`config.mk`:
```
export PLATFORM = asap7
export DESIGN_NAME = sim_uart_lite
export DESIGN_NICKNAME = d
export VERILOG_FILES = /design/src/rtl/sim_uart_lite.sv
export SDC_FILE = /design/constraint.sdc
export NUM_CORES = 1
export LEC_CHECK = 0
export BUFFER_PORTS_ARGS = -buffer_cell BUFx3_ASAP7_75t_R
export CAP_MARGIN = 25
export CORE_MARGIN = 0.5
export CORE_UTILIZATION = 25
export CORNER = TC
export CTS_BUF_LIST = BUFx16f_ASAP7_75t_R
export CTS_CLUSTER_DIAMETER = 20
export CTS_CLUSTER_SIZE = 30
export DETAILED_ROUTE_END_ITERATION = 10
export GPL_TIMING_DRIVEN = 0
export PLACE_DENSITY = 0.5
export SYNTH_ARGS = -nofsm -noshare
export SYNTH_HDL_FRONTEND = slang
export SYNTH_SLANG_ARGS = --single-unit
```
`constraint.sdc`:
```
# times in ps, capacitances in fF
create_clock -name clock -period 400 [get_ports clock]
set_input_delay 40 -clock clock [delete_from_list [all_inputs] [get_ports clock]]
set_output_delay 40 -clock clock [all_outputs]
set_load 0.5 [all_outputs]
```
`src/rtl/sim_uart_lite.sv`:
```
// Simulation-only UartLite-compatible console: CPU writes drain to the console one
// byte per pulse, console input is polled into an RX FIFO, status/irq via a register port.
module sim_uart_lite #(
    parameter int unsigned TX_DEPTH      = 16,
    parameter int unsigned RX_DEPTH      = 16,
    parameter int unsigned TX_GAP        = 0,
    parameter int unsigned POLL_INTERVAL = 64
) (
    input  logic        clock,
    input  logic        reset,
    input  logic        req_valid,
    output logic        req_ready,
    input  logic [3:0]  req_addr,
    input  logic        req_wen,
    input  logic [31:0] req_wdata,
    output logic        resp_valid,
    input  logic        resp_ready,
    output logic [31:0] resp_rdata,
    output logic        uart_out_valid,
    output logic [7:0]  uart_out_ch,
    output logic        uart_in_valid,
    input  logic [7:0]  uart_in_ch,
    output logic        irq
);
    localparam int unsigned TX_AW  = $clog2(TX_DEPTH);
    localparam int unsigned TX_PW  = TX_AW + 1;
    localparam int unsigned RX_AW  = $clog2(RX_DEPTH);
    localparam int unsigned RX_PW  = RX_AW + 1;
    localparam int unsigned RX_CW  = RX_PW + 1;
    localparam int unsigned GAP_W  = (TX_GAP < 1) ? 1 : $clog2(TX_GAP + 1);
    localparam int unsigned POLL_W = (POLL_INTERVAL < 2) ? 1 : $clog2(POLL_INTERVAL);

    localparam logic [3:0]        ADDR_RX     = 4'h0;
    localparam logic [3:0]        ADDR_TX     = 4'h4;
    localparam logic [3:0]        ADDR_STAT   = 4'h8;
    localparam logic [3:0]        ADDR_CTRL   = 4'hC;
    localparam logic [GAP_W-1:0]  GAP_RELOAD  = GAP_W'(TX_GAP);
    localparam logic [POLL_W-1:0] POLL_RELOAD = POLL_W'(POLL_INTERVAL - 1);

    logic [7:0]        tx_mem [TX_DEPTH];
    logic [7:0]        rx_mem [RX_DEPTH];
    logic [TX_PW-1:0]  tx_wr, tx_rd, tx_wr_n, tx_rd_n;
    logic [RX_PW-1:0]  rx_wr, rx_rd, rx_wr_n, rx_rd_n;
    logic [RX_PW-1:0]  rx_count;
    logic [RX_CW-1:0]  rx_occ;
    logic [GAP_W-1:0]  gap_cnt, gap_cnt_n;
    logic [POLL_W-1:0] poll_cnt, poll_cnt_n;
    logic              intr_en, intr_en_n;
    logic              tx_drop, tx_drop_n;

    logic        accept, wr_acc, rd_acc;
    logic        sel_rx, sel_tx, sel_stat, sel_ctrl;
    logic        tx_empty, tx_full, rx_empty, rx_full;
    logic        tx_flush, rx_flush;
    logic        tx_push_req, tx_push, tx_pop;
    logic        rx_push, rx_pop, stat_rd;
    logic        poll_hit, poll_ok;
    logic [7:0]  tx_head;
    logic [31:0] rdata_c;
    logic        unused_wdata;

    assign unused_wdata = ^req_wdata[31:8];

    // Register port handshake and address decode
    assign req_ready = !resp_valid || resp_ready;
    assign accept    = req_valid && req_ready;
    assign wr_acc    = accept && req_wen;
    assign rd_acc    = accept && !req_wen;
    assign sel_rx    = (req_addr == ADDR_RX);
    assign sel_tx    = (req_addr == ADDR_TX);
    assign sel_stat  = (req_addr == ADDR_STAT);
    assign sel_ctrl  = (req_addr == ADDR_CTRL);

    assign tx_empty = (tx_wr == tx_rd);
    assign tx_full  = (tx_wr[TX_AW] != tx_rd[TX_AW]) && (tx_wr[TX_AW-1:0] == tx_rd[TX_AW-1:0]);
    assign rx_empty = (rx_wr == rx_rd);
    assign rx_full  = (rx_wr[RX_AW] != rx_rd[RX_AW]) && (rx_wr[RX_AW-1:0] == rx_rd[RX_AW-1:0]);
    assign rx_count = rx_wr - rx_rd;

    // Event decode; a flush overrides any push/pop on the same FIFO
    always_comb begin
        tx_flush    = wr_acc && sel_ctrl && req_wdata[0];
        rx_flush    = wr_acc && sel_ctrl && req_wdata[1];
        tx_push_req = wr_acc && sel_tx;
        tx_push     = tx_push_req && !tx_full && !tx_flush;
        // An empty FIFO forwards the incoming byte so it leaves on the next cycle
        tx_head     = tx_empty ? req_wdata[7:0] : tx_mem[tx_rd[TX_AW-1:0]];
        tx_pop      = (gap_cnt == '0) && (!tx_empty || tx_push) && !tx_flush;
        rx_push     = uart_in_valid && (uart_in_ch != 8'hFF) && !rx_full && !rx_flush;
        rx_pop      = rd_acc && sel_rx && !rx_empty && !rx_flush;
        stat_rd     = rd_acc && sel_stat;
        poll_hit    = (poll_cnt == '0);
        // Count a poll already in flight so RX can never overflow
        rx_occ      = RX_CW'(rx_count) + RX_CW'(uart_in_valid);
        poll_ok     = (rx_occ < RX_CW'(RX_DEPTH));
    end

    // Next-state values for pointers, counters and control flags
    always_comb begin
        tx_wr_n    = tx_wr + TX_PW'(tx_push);
        tx_rd_n    = tx_rd + TX_PW'(tx_pop);
        rx_wr_n    = rx_wr + RX_PW'(rx_push);
        rx_rd_n    = rx_rd + RX_PW'(rx_pop);
        gap_cnt_n  = gap_cnt;
        poll_cnt_n = poll_cnt - POLL_W'(1);
        intr_en_n  = intr_en;
        tx_drop_n  = tx_drop;
        if (tx_flush) begin
            tx_wr_n = '0;
            tx_rd_n = '0;
        end
        if (rx_flush) begin
            rx_wr_n = '0;
            rx_rd_n = '0;
        end
        if (tx_pop) begin
            gap_cnt_n = GAP_RELOAD;
        end else if (gap_cnt != '0) begin
            gap_cnt_n = gap_cnt - GAP_W'(1);
        end
        if (poll_hit) begin
            poll_cnt_n = POLL_RELOAD;
        end
        if (wr_acc && sel_ctrl) begin
            intr_en_n = req_wdata[4];
        end
        if (tx_push_req && tx_full) begin
            tx_drop_n = 1'b1;
        end else if (stat_rd) begin
            tx_drop_n = 1'b0;
        end
    end

    // Read data mux; STAT reports tx_drop before the read clears it
    always_comb begin
        rdata_c = '0;
        if (!req_wen) begin
            case (req_addr)
                ADDR_RX: begin
                    if (!rx_empty && !rx_flush) begin
                        rdata_c = {24'h0, rx_mem[rx_rd[RX_AW-1:0]]};
                    end
                end
                ADDR_STAT: rdata_c = {26'h0, tx_drop, intr_en, tx_full, tx_empty, rx_full, !rx_empty};
                default:   rdata_c = '0;
            endcase
        end
    end

    always_ff @(posedge clock) begin
        if (!reset) begin
            tx_wr          <= '0;
            tx_rd          <= '0;
            rx_wr          <= '0;
            rx_rd          <= '0;
            gap_cnt        <= '0;
            poll_cnt       <= POLL_RELOAD;
            intr_en        <= 1'b0;
            tx_drop        <= 1'b0;
            resp_valid     <= 1'b0;
            resp_rdata     <= '0;
            uart_out_valid <= 1'b0;
            uart_out_ch    <= '0;
            uart_in_valid  <= 1'b0;
            irq            <= 1'b0;
        end else begin
            tx_wr          <= tx_wr_n;
            tx_rd          <= tx_rd_n;
            rx_wr          <= rx_wr_n;
            rx_rd          <= rx_rd_n;
            gap_cnt        <= gap_cnt_n;
            poll_cnt       <= poll_cnt_n;
            intr_en        <= intr_en_n;
            tx_drop        <= tx_drop_n;
            if (accept) begin
                resp_valid <= 1'b1;
                resp_rdata <= rdata_c;
            end else if (resp_ready) begin
                resp_valid <= 1'b0;
            end
            uart_out_valid <= tx_pop;
            if (tx_pop) begin
                uart_out_ch <= tx_head;
            end
            uart_in_valid  <= poll_hit && poll_ok;
            irq            <= intr_en_n && (rx_wr_n != rx_rd_n);
        end
    end

    // FIFO storage; emptiness is tracked by the pointers alone
    always_ff @(posedge clock) begin
        if (tx_push) begin
            tx_mem[tx_wr[TX_AW-1:0]] <= req_wdata[7:0];
        end
    end

    always_ff @(posedge clock) begin
        if (rx_push) begin
            rx_mem[rx_wr[RX_AW-1:0]] <= uart_in_ch;
        end
    end

endmodule

```
==> results.json, run 1 <==
{
  "drive_gt1_share_pct": 34.9,
  "fillers": 3870,
  "drc": 0,
  "port-buffer-count": 36,
  "worstPathArrival_ps": 429,
  "final_antenna_net_count": 0,
  "initial_core_util_pct": 25.3,
  "rows": 110,
  "overflow": 0,
  "fmax_ghz": 2.69,
  "cts-htree-levels": 1,
  "gp_congestion": 0.562,
  "postCtsSetupBuffers": 0,
  "grt_pass1_vias": 14000,
  "critPathKind": "reg -> reg",
  "cp-end-kind": "register",
  "startpoint_type": "register",
  "root_buffer": "BUFx16f",
  "via_per_inst": 7.44,
  "synth_area_per_cell_um2": 0.127,
  "drt-initial-drc-count": 323,
  "synthAdderAreaFrac_pct": 0.182,
  "drt-wirelength-per-cell_um": 2.80,
  "cp.required_ps": 457,
  "skew_ps": 8.35,
  "finalPower_mw": 1.63,
  "cts_sinks": 305,
  "cts-buffers-inserted": 14,
  "design.die.area_um2": 958,
  "period_share_pct": 93.0,
  "critPathMaxStageDelay_ps": 67,
  "grt_setup_unrepaired": "false",
  "synth_cell_types": 44,
  "setup_tns_ps": 0,
  "worstPathCellList": "BUFx4f > XNOR2x1 > AND5x2 > OR4x1 > OR3x1 > BUFx2 > NAND2x1 > OA21x2",
  "hold_viol": 0,
  "multi_input_area_um2": 113,
  "dr.pass1.iters": 5,
  "cts_buffer_depth": 3,
  "max_slew_margin_pct": 68.5,
  "seq_area_frac_synth_pct": 39.6,
  "leakagePower_nw": 252,
  "critical_path.slowest_cell": "DFFHQNx1",
  "setup_viol": 0,
  "regArea_um2": 88.9,
  "timing.critical_path.buf_inv": 2,
  "drv_slew": 0,
  "dieWidth_um": 31.0,
  "clk_pin_slew_ps": 22,
  "grt_first_pass_wirelength_um": 8640,
  "final_cell_mix": "DFFHQNx1, NAND2x1, OA21x2",
  "routed_wl_um": 5980,
  "coreArea_um2": 889,
  "layout_commonest_cell": "DFFHQNx1",
  "yosys.area_share.simple_pct": 24.2,
  "min_path_type": "in -> reg",
  "worst_pin_slew_ps": 101,
  "synth-xor-area-share_pct": 2.39,
  "synth_warnings": 1,
  "boundaryPins": 94,
  "outcome": "finished clean",
  "diodes": 0,
  "via_count": 15900,
  "synth_compound_area_share_pct": 23.8,
  "cts_hold_buffers": 8,
  "cts_resized": 0,
  "nets": 1908,
  "max-cap-violations": 0,
  "clock_latency_ps": 74,
  "powerDensity_mw_per_mm2": 6730,
  "grt_use_total_pct": 7.34,
  "fp.dieH_um": 31.0,
  "max-vdd-ir-drop_uv": 3510,
  "yosys_most_used_dff": "DFFHQNx1",
  "crit_family": "simple AND/OR/NAND/NOR gates",
  "grt_max_degree": 31,
  "postSynth.asyncResetShare_pct": 0,
  "cp_max_fo": 10,
  "syn_to_final_growth_pct": 8.11,
  "min_period_ps": 372,
  "synth_comb_area_leader": "simple AND/OR/NAND/NOR gates",
  "syn_inst": 1773,
  "ys_ff_latch": 305,
  "place_hpwl_um": 4410,
  "synth_area_um2": 224,
  "tritoncts": "built"
}
[worst paths after layout]
kind	from	cells past startpoint	slack, ps	end
hold / removal	uart_in_ch[7]	3	5	rx_mem[12][7]
hold reg to reg	rx_mem[12][1]	1	54	rx_mem[12][1]
setup / recovery	rx_rd[1]	8	28	rx_mem[0][5]
setup reg to reg	rx_rd[1]	8	28	rx_mem[0][5]
[per-stage QoR]
stage          utilization, %  std cells  area, um^2  worst slack, ps  hold WS, ps
3_3_place_gp             26.6       2109         237             32.1         54.3
4_1_cts                  27.3       2133         243             31.9        0.584
5_1_grt                  27.3       2133         243             18.4         1.16
3_5_place_dp             26.6       2109         237             28.6         54.5
6_report                 27.3       2133         243             27.9         5.22
2_1_floorplan               -       1797         225             63.1         45.1
[flip-flops by register name, indices dropped and copies added, names as in the netlist, 6 cells and up]
register and cells:
poll_cnt 6, resp_rdata 8, tx_mem 128, rx_mem 128, uart_out_ch 8
[layer usage]
layer	global-route usage (%)	wire length [um]
M2	18.2	2570
M3	15.3	2930
M4	1.17	379
M7	0	0
M5	0.856	106
M6	0	0
[worst register-to-register path: cells and delay by family, from the launching register on]
kind,cells,stage delay [ps]
flip-flops,1,67
AO/OA/AOI/OAI,1,23
XOR/XNOR,1,30
AND/OR/NAND/NOR,4,160
buffers and inverters,2,79
[Yosys cell counts (3+ instances only)]
master | instances | area [um^2]
BUFx2 | 119 | 8.68
AND3x1 | 32 | 2.80
OAI21x1 | 30 | 3.50
NAND2x1 | 283 | 24.8
OA31x2 | 10 | 2.19
BUFx3 | 26 | 2.27
AOI21x1 | 3 | 0.350
INVx1 | 159 | 6.95
NOR2x2 | 4 | 0.583
AND4x1 | 24 | 2.45
OR3x1 | 76 | 6.65
BUFx4f | 12 | 1.40
OR2x2 | 13 | 1.14
OR5x1 | 8 | 0.933
XNOR2x2 | 16 | 2.57
OR4x1 | 11 | 1.12
AND5x1 | 4 | 0.467
DFFHQNx1 | 305 | 88.9
AO21x1 | 146 | 12.8
XOR2x2 | 12 | 1.92
NOR2x1 | 88 | 7.70
XNOR2x1 | 5 | 0.875
AND5x2 | 4 | 1.17
OA21x2 | 165 | 16.8
BUFx6f | 18 | 2.62
OA211x2 | 138 | 16.1
AND2x2 | 42 | 3.67
[area by class of cell]
class | instances | area share (%)
multi-input combinational | 1133 | 46.8
sequential | 305 | 36.7
buffer | 175 | 6.17
tap | 276 | 3.32
inverter | 159 | 2.87
clock buffer | 15 | 1.98
timing repair buffer | 44 | 1.54
tie | 25 | 0.451
clock inverter | 1 | 0.228
[power breakdown]
part           internal, mW  total, mW  switching, mW
Combinational        0.0661      0.126         0.0598
Clock                 0.267      0.580          0.313
Sequential            0.912      0.926         0.0141
[cells by family (layout without fill, tap and decap cells)]
kind of cell,count (synthesis),after routing
xor gates and xnor gates,33,33
buffers and inverters,334,394
and+or+nand+nor,595,595
adders and majority gates,2,2
AOI/OAI and AO/OA,503,503
DFF,305,305
other,1,25
No activity file was read; power rests on OpenSTA's default activity.
==> run 2: changes to the inputs <==
--- a/config.mk
+++ b/config.mk
@@ -5,6 +5,7 @@
 export SDC_FILE = /design/constraint.sdc
 export NUM_CORES = 1
 export LEC_CHECK = 0
+export ABC_AREA = 1
 export BUFFER_PORTS_ARGS = -buffer_cell BUFx3_ASAP7_75t_R
 export CAP_MARGIN = 25
 export CORE_MARGIN = 0.5
==> results.json, run 2 <==
{
  "drive_gt1_share_pct": 24.7,
  "startpoint_type": "register",
  "syn_inst": 1689,
  "seq_area_frac_synth_pct": 41.1,
  "gp_congestion": 0.585,
  "m2_usage_pct": 18.1,
  "overflow": 0,
  "grt_max_degree": 31,
  "critical_path.slowest_cell": "DFFHQNx1",
  "grt_first_pass_wirelength_um": 8150,
  "layout_commonest_cell": "AO21x1",
  "leakagePower_nw": 251,
  "port-buffer-count": 37,
  "cts_resized": 0,
  "max-cap-violations": 0,
  "design.die.area_um2": 926,
  "tritoncts": "built",
  "synth.area.top_cells": "DFFHQNx1, AO21x1, NOR2x1",
  "drt-initial-drc-count": 282,
  "timing.critical_path.buf_inv": 2,
  "boundaryPins": 94,
  "hold_viol": 0,
  "cp.required_ps": 457,
  "cts_sinks": 305,
  "clock_latency_ps": 74,
  "postSynth.asyncResetShare_pct": 0,
  "crit_family": "simple AND/OR/NAND/NOR gates",
  "fin_area_um2": 235,
  "critPathMaxStageDelay_ps": 65,
  "drv_slew": 0,
  "root_buffer": "BUFx16f",
  "drt-wirelength-per-cell_um": 2.76,
  "skew_ps": 8.97,
  "finalPower_mw": 1.58,
  "worstHoldPathCells": 2,
  "yosys_most_used_dff": "DFFHQNx1",
  "r2r_slack_ps": 24,
  "fmax_ghz": 2.66,
  "synth_area_per_cell_um2": 0.128,
  "synth_most_common_cell": "AO21x1",
  "worstPathCellList": "OAI21x1 > NOR2x1 > AND4x1 > NAND2x1 > OR3x1 > OR3x1 > BUFx3 > BUFx6f > NAND2x1 > OA21x2",
  "initial_core_util_pct": 25.3,
  "hold_path.startpoint": "req_wdata[6]",
  "grt_pass1_vias": 13100,
  "worst_pin_slew_ps": 146,
  "max-vdd-ir-drop_uv": 3620,
  "dieWidth_um": 30.4,
  "fp.dieH_um": 30.4,
  "worstRegToRegCells": 10,
  "via_per_inst": 7.26,
  "rows": 108,
  "worstPathArrival_ps": 434,
  "place_area_um2": 229,
  "synth_common_cells": "AO21x1, DFFHQNx1, NOR2x1",
  "r2r-start": "resp_valid",
  "max_slew_margin_pct": 54.5,
  "drc": 0,
  "cp_max_fo": 10,
  "synth_area_leader_cell": "DFFHQNx1",
  "cts-htree-levels": 1,
  "routed_wl_um": 5660,
  "use_m4_pct": 1.58,
  "min_period_ps": 376,
  "period_share_pct": 94.1,
  "grt_use_total_pct": 7.16,
  "cts_buffer_depth": 3,
  "setup_tns_ps": 0,
  "hold_end": "tx_mem[3][6]",
  "synth_warnings": 1,
  "hold_ws_ps": 5.71,
  "diodes": 0,
  "synth_cell_types": 44,
  "cts-buffers-inserted": 14,
  "ys_ff_latch": 305,
  "coreArea_um2": 857,
  "min_path_type": "in -> reg",
  "powerDensity_mw_per_mm2": 6740,
  "dr.pass1.iters": 3,
  "synth_area_um2": 217,
  "syn_to_final_growth_pct": 8.51,
  "timing.rr.end": "tx_mem[8][5]",
  "cp-end-kind": "register",
  "final_antenna_net_count": 0,
  "global_route.usage.m3_pct": 14.1,
  "fillers": 3806,
  "clk_pin_slew_ps": 22,
  "final_cell_mix": "AO21x1, DFFHQNx1, NOR2x1",
  "busiest_layer": "M2",
  "place_hpwl_um": 4120,
  "via_count": 14900,
  "setup_viol": 0,
  "outcome": "finished clean",
  "synth_top_area_share_pct": 41.1,
  "grt_setup_unrepaired": "false",
  "nets": 1829,
  "critPathKind": "reg -> reg"
}
-- run 2: changes by cell type after synthesis, moves of 16 or more --
cell | before | now
OR3x1 | 76 | 9
OA21x2 | 165 | 114
AOI21x1 | 3 | 27
NAND2x1 | 283 | 126
OA211x2 | 138 | 3
AND4x1 | 24 | 1
BUFx2 | 119 | 103
AO21x1 | 146 | 483
NOR2x1 | 88 | 206
INVx1 | 159 | 58
-- run 2: what timing repair did --
item,CTS,global route
hold endpoints to repair,55,0
hold buffers,12,0
setup buffers,0,0
-- run 2: layer usage --
metal,up-vias,share of wire (%),wire length [um]
M7,-,0,0
M6,0,0,0
M3,666,47,2660
M5,0,1.4,82
M2,8392,44,2490
M4,75,7.5,426
M1,5742,-,-
-- run 2: per-stage QoR --
step,setup WS [ps],utilization (%),instances
after floorplan,64.8,-,1713
after global placement,30.0,26.7,2021
after detailed placement,29.9,26.7,2021
after CTS,25.1,27.4,2049
after global routing,14.4,27.4,2049
final,23.7,27.4,2049
-- run 2: power by group --
| group | leakage, nW | switching [mW] | internal (mW) |
|---|---|---|---|
| Sequential | 65.0 | 0.00535 | 0.906 |
| Clock | 8.19 | 0.310 | 0.268 |
| Combinational | 178 | 0.0499 | 0.0442 |
| Total | 251 | 0.365 | 1.22 |
-- run 2: worst max-delay path by stage --
stage	slack [ps]	startpoint	cells after the start	to
after floorplan	65	rx_wr[3]	13	irq
after global placement	30	rx_wr[3]	13	irq
after detailed placement	30	rx_wr[3]	13	irq
after CTS	25	resp_valid	10	tx_mem[8][5]
after global routing	14	resp_valid	10	tx_mem[8][5]
final	24	resp_valid	10	tx_mem[8][5]
-- run 2: final cells by class --
class | instances | area, um^2 | area share, %
clock inverters | 1 | 0.554 | 0.236
clock buffers | 15 | 4.81 | 2.05
flip-flops and latches | 305 | 88.9 | 37.9
inverters | 62 | 2.77 | 1.18
well taps | 271 | 7.90 | 3.36
plain buffers | 169 | 15.4 | 6.55
multi-input cells | 1152 | 109 | 46.6
tie cells | 25 | 1.09 | 0.465
repair buffers | 49 | 4.11 | 1.75
-- run 2: logic make-up (layout without fill, tap and decap cells) --
logic type	after synthesis	count (layout)	synth area share, %
buffers and inverters	231	296	8.38
adder cells (fa/ha/maj)	2	2	0.189
AO/OA/AOI/OAI	669	669	29.0
XOR/XNOR	22	22	1.69
AND/OR/NAND/NOR	459	459	19.6
flip-flops	305	305	41.1
other	1	25	0.0202
==> run 3: changes to the inputs <==
--- a/config.mk
+++ b/config.mk
@@ -16,7 +16,6 @@
 export CTS_CLUSTER_SIZE = 30
 export DETAILED_ROUTE_END_ITERATION = 10
 export GPL_TIMING_DRIVEN = 0
-export PLACE_DENSITY = 0.5
 export SYNTH_ARGS = -nofsm -noshare
 export SYNTH_HDL_FRONTEND = slang
 export SYNTH_SLANG_ARGS = --single-unit
==> results.json, run 3 (synthesized netlist as in run 2, its figures left out) <==
{
  "skew_ps": 7.70,
  "diodes": 0,
  "drt-wirelength-per-cell_um": 2.66,
  "final_cell_mix": "AO21x1, DFFHQNx1, NOR2x1",
  "drive_gt1_share_pct": 24.8,
  "critPathKind": "reg -> reg",
  "setup_viol": 0,
  "worstRegToRegCells": 11,
  "nets": 1831,
  "final_antenna_net_count": 0,
  "powerDensity_mw_per_mm2": 6720,
  "timing.rr.end": "rx_mem[13][7]",
  "hold_end": "tx_mem[2][6]",
  "period_share_pct": 95.0,
  "dr.pass1.iters": 6,
  "drt-initial-drc-count": 295,
  "fillers": 3682,
  "initial_core_util_pct": 25.3,
  "clock_latency_ps": 74,
  "syn_to_final_growth_pct": 8.58,
  "cp-end-kind": "register",
  "routed_wl_um": 5460,
  "max-vdd-ir-drop_uv": 3210,
  "grt_use_total_pct": 6.90,
  "via_per_inst": 7.37,
  "grt_first_pass_wirelength_um": 7930,
  "drv_slew": 0,
  "min_period_ps": 380,
  "rows": 108,
  "gp_congestion": 0.600,
  "design.die.area_um2": 926,
  "boundaryPins": 94,
  "cts-htree-levels": 1,
  "drc": 0,
  "grt_pass1_vias": 13400,
  "critPathMaxStageDelay_ps": 64,
  "via_count": 15100,
  "tritoncts": "built",
  "m2Wirelength_um": 2300,
  "dieWidth_um": 30.4,
  "coreArea_um2": 857,
  "worstPathArrival_ps": 440,
  "place_hpwl_um": 4000,
  "place_inst": 2021,
  "layout_commonest_cell": "AO21x1",
  "cts-buffers-inserted": 14,
  "critical_path.slowest_cell": "DFFHQNx1",
  "fmax_ghz": 2.63,
  "hold_path.startpoint": "req_wdata[6]",
  "min_path_type": "in -> reg",
  "cp_max_fo": 10,
  "max-cap-violations": 0,
  "utilization_pct": 27.4,
  "wl_m3_um": 2610,
  "cts_buffer_depth": 3,
  "leakagePower_nw": 251,
  "overflow": 0,
  "setup_tns_ps": 0,
  "worstHoldPathCells": 2,
  "max_slew_margin_pct": 60.9,
  "dr_wl_m4_um": 476,
  "fin_cells": 2051,
  "root_buffer": "BUFx16f",
  "r2r_slack_ps": 20,
  "worstPathCellList": "OAI21x1 > NOR2x1 > INVx1 > NOR2x1 > AOI21x1 > NAND3x1 > INVx2 > NAND2x1 > BUFx3 > NAND2x1 > OA21x2",
  "clk_pin_slew_ps": 23,
  "cp.required_ps": 460,
  "r2r-start": "resp_valid",
  "startpoint_type": "register",
  "port-buffer-count": 37,
  "worst_pin_slew_ps": 125,
  "hold_viol": 0,
  "grt_setup_unrepaired": "false",
  "fp.dieH_um": 30.4,
  "outcome": "finished clean",
  "grt_max_degree": 31,
  "cts_sinks": 305
}
[run 3: power by group]
part           leakage [nW]  switching (mW)  internal, mW  total (mW)
logic                   178          0.0511        0.0445      0.0957
registers              65.0         0.00524         0.906       0.912
clock network          8.19           0.305         0.267       0.572
total                   251           0.362          1.22        1.58
[run 3: what timing repair did]
action | CTS | global route
setup buffers | 0 | 0
hold buffers | 14 | 0
resized for setup | 0 | 0
endpoints found under the hold margin | 65 | 0
[run 3: metal layers]
layer / vias to the layer above / track usage (%) / part of all wire [%]
M7: - / 0 / 0
M6: 0 / 0 / 0
M5: 0 / 0.789 / 1.3
M4: 74 / 1.26 / 8.7
M3: 844 / 14.0 / 48
M2: 8466 / 17.3 / 42
M1: 5742 / - / -
[run 3: area by class of cell]
type	instances	area, um^2	area share [%]
Multi-Input combinational cell	1152	109	46.5
Sequential cell	305	88.9	37.8
Buffer	169	15.4	6.54
Tap cell	271	7.90	3.36
Clock buffer	15	4.81	2.05
Timing Repair Buffer	51	4.26	1.81
Inverter	62	2.77	1.18
Tie cell	25	1.09	0.465
Clock inverter	1	0.554	0.236
[run 3: worst max path at each step]
stage                           from            end  cells past startpoint
after CTS                 resp_valid   rx_mem[5][5]                     11
final                     resp_valid  rx_mem[13][7]                     11
after global routing      resp_valid  rx_mem[13][7]                     11
after detailed placement  resp_valid  rx_mem[13][6]                     11
after global placement    resp_valid   tx_mem[8][5]                     10
after floorplan             rx_wr[3]            irq                     13
[run 3: metrics by stage]
step	hold WS (ps)	area (um^2)	total power, mW	worst slack, ps
2_1_floorplan	47.0	218	1.01	64.8
3_3_place_gp	51.0	229	1.04	27.4
3_5_place_dp	51.5	229	1.04	23.1
4_1_cts	1.04	235	1.59	24.3
5_1_grt	1.54	235	1.61	4.39
6_report	5.79	235	1.58	19.8
[run 3: worst max-delay path: cells and delay by family (launching register included)]
| kind | cells | cell delay (ps) |
|---|---|---|
| simple gates | 5 | 124 |
| compound gates | 3 | 90 |
| buf+inv | 3 | 81 |
| flops | 1 | 64 |
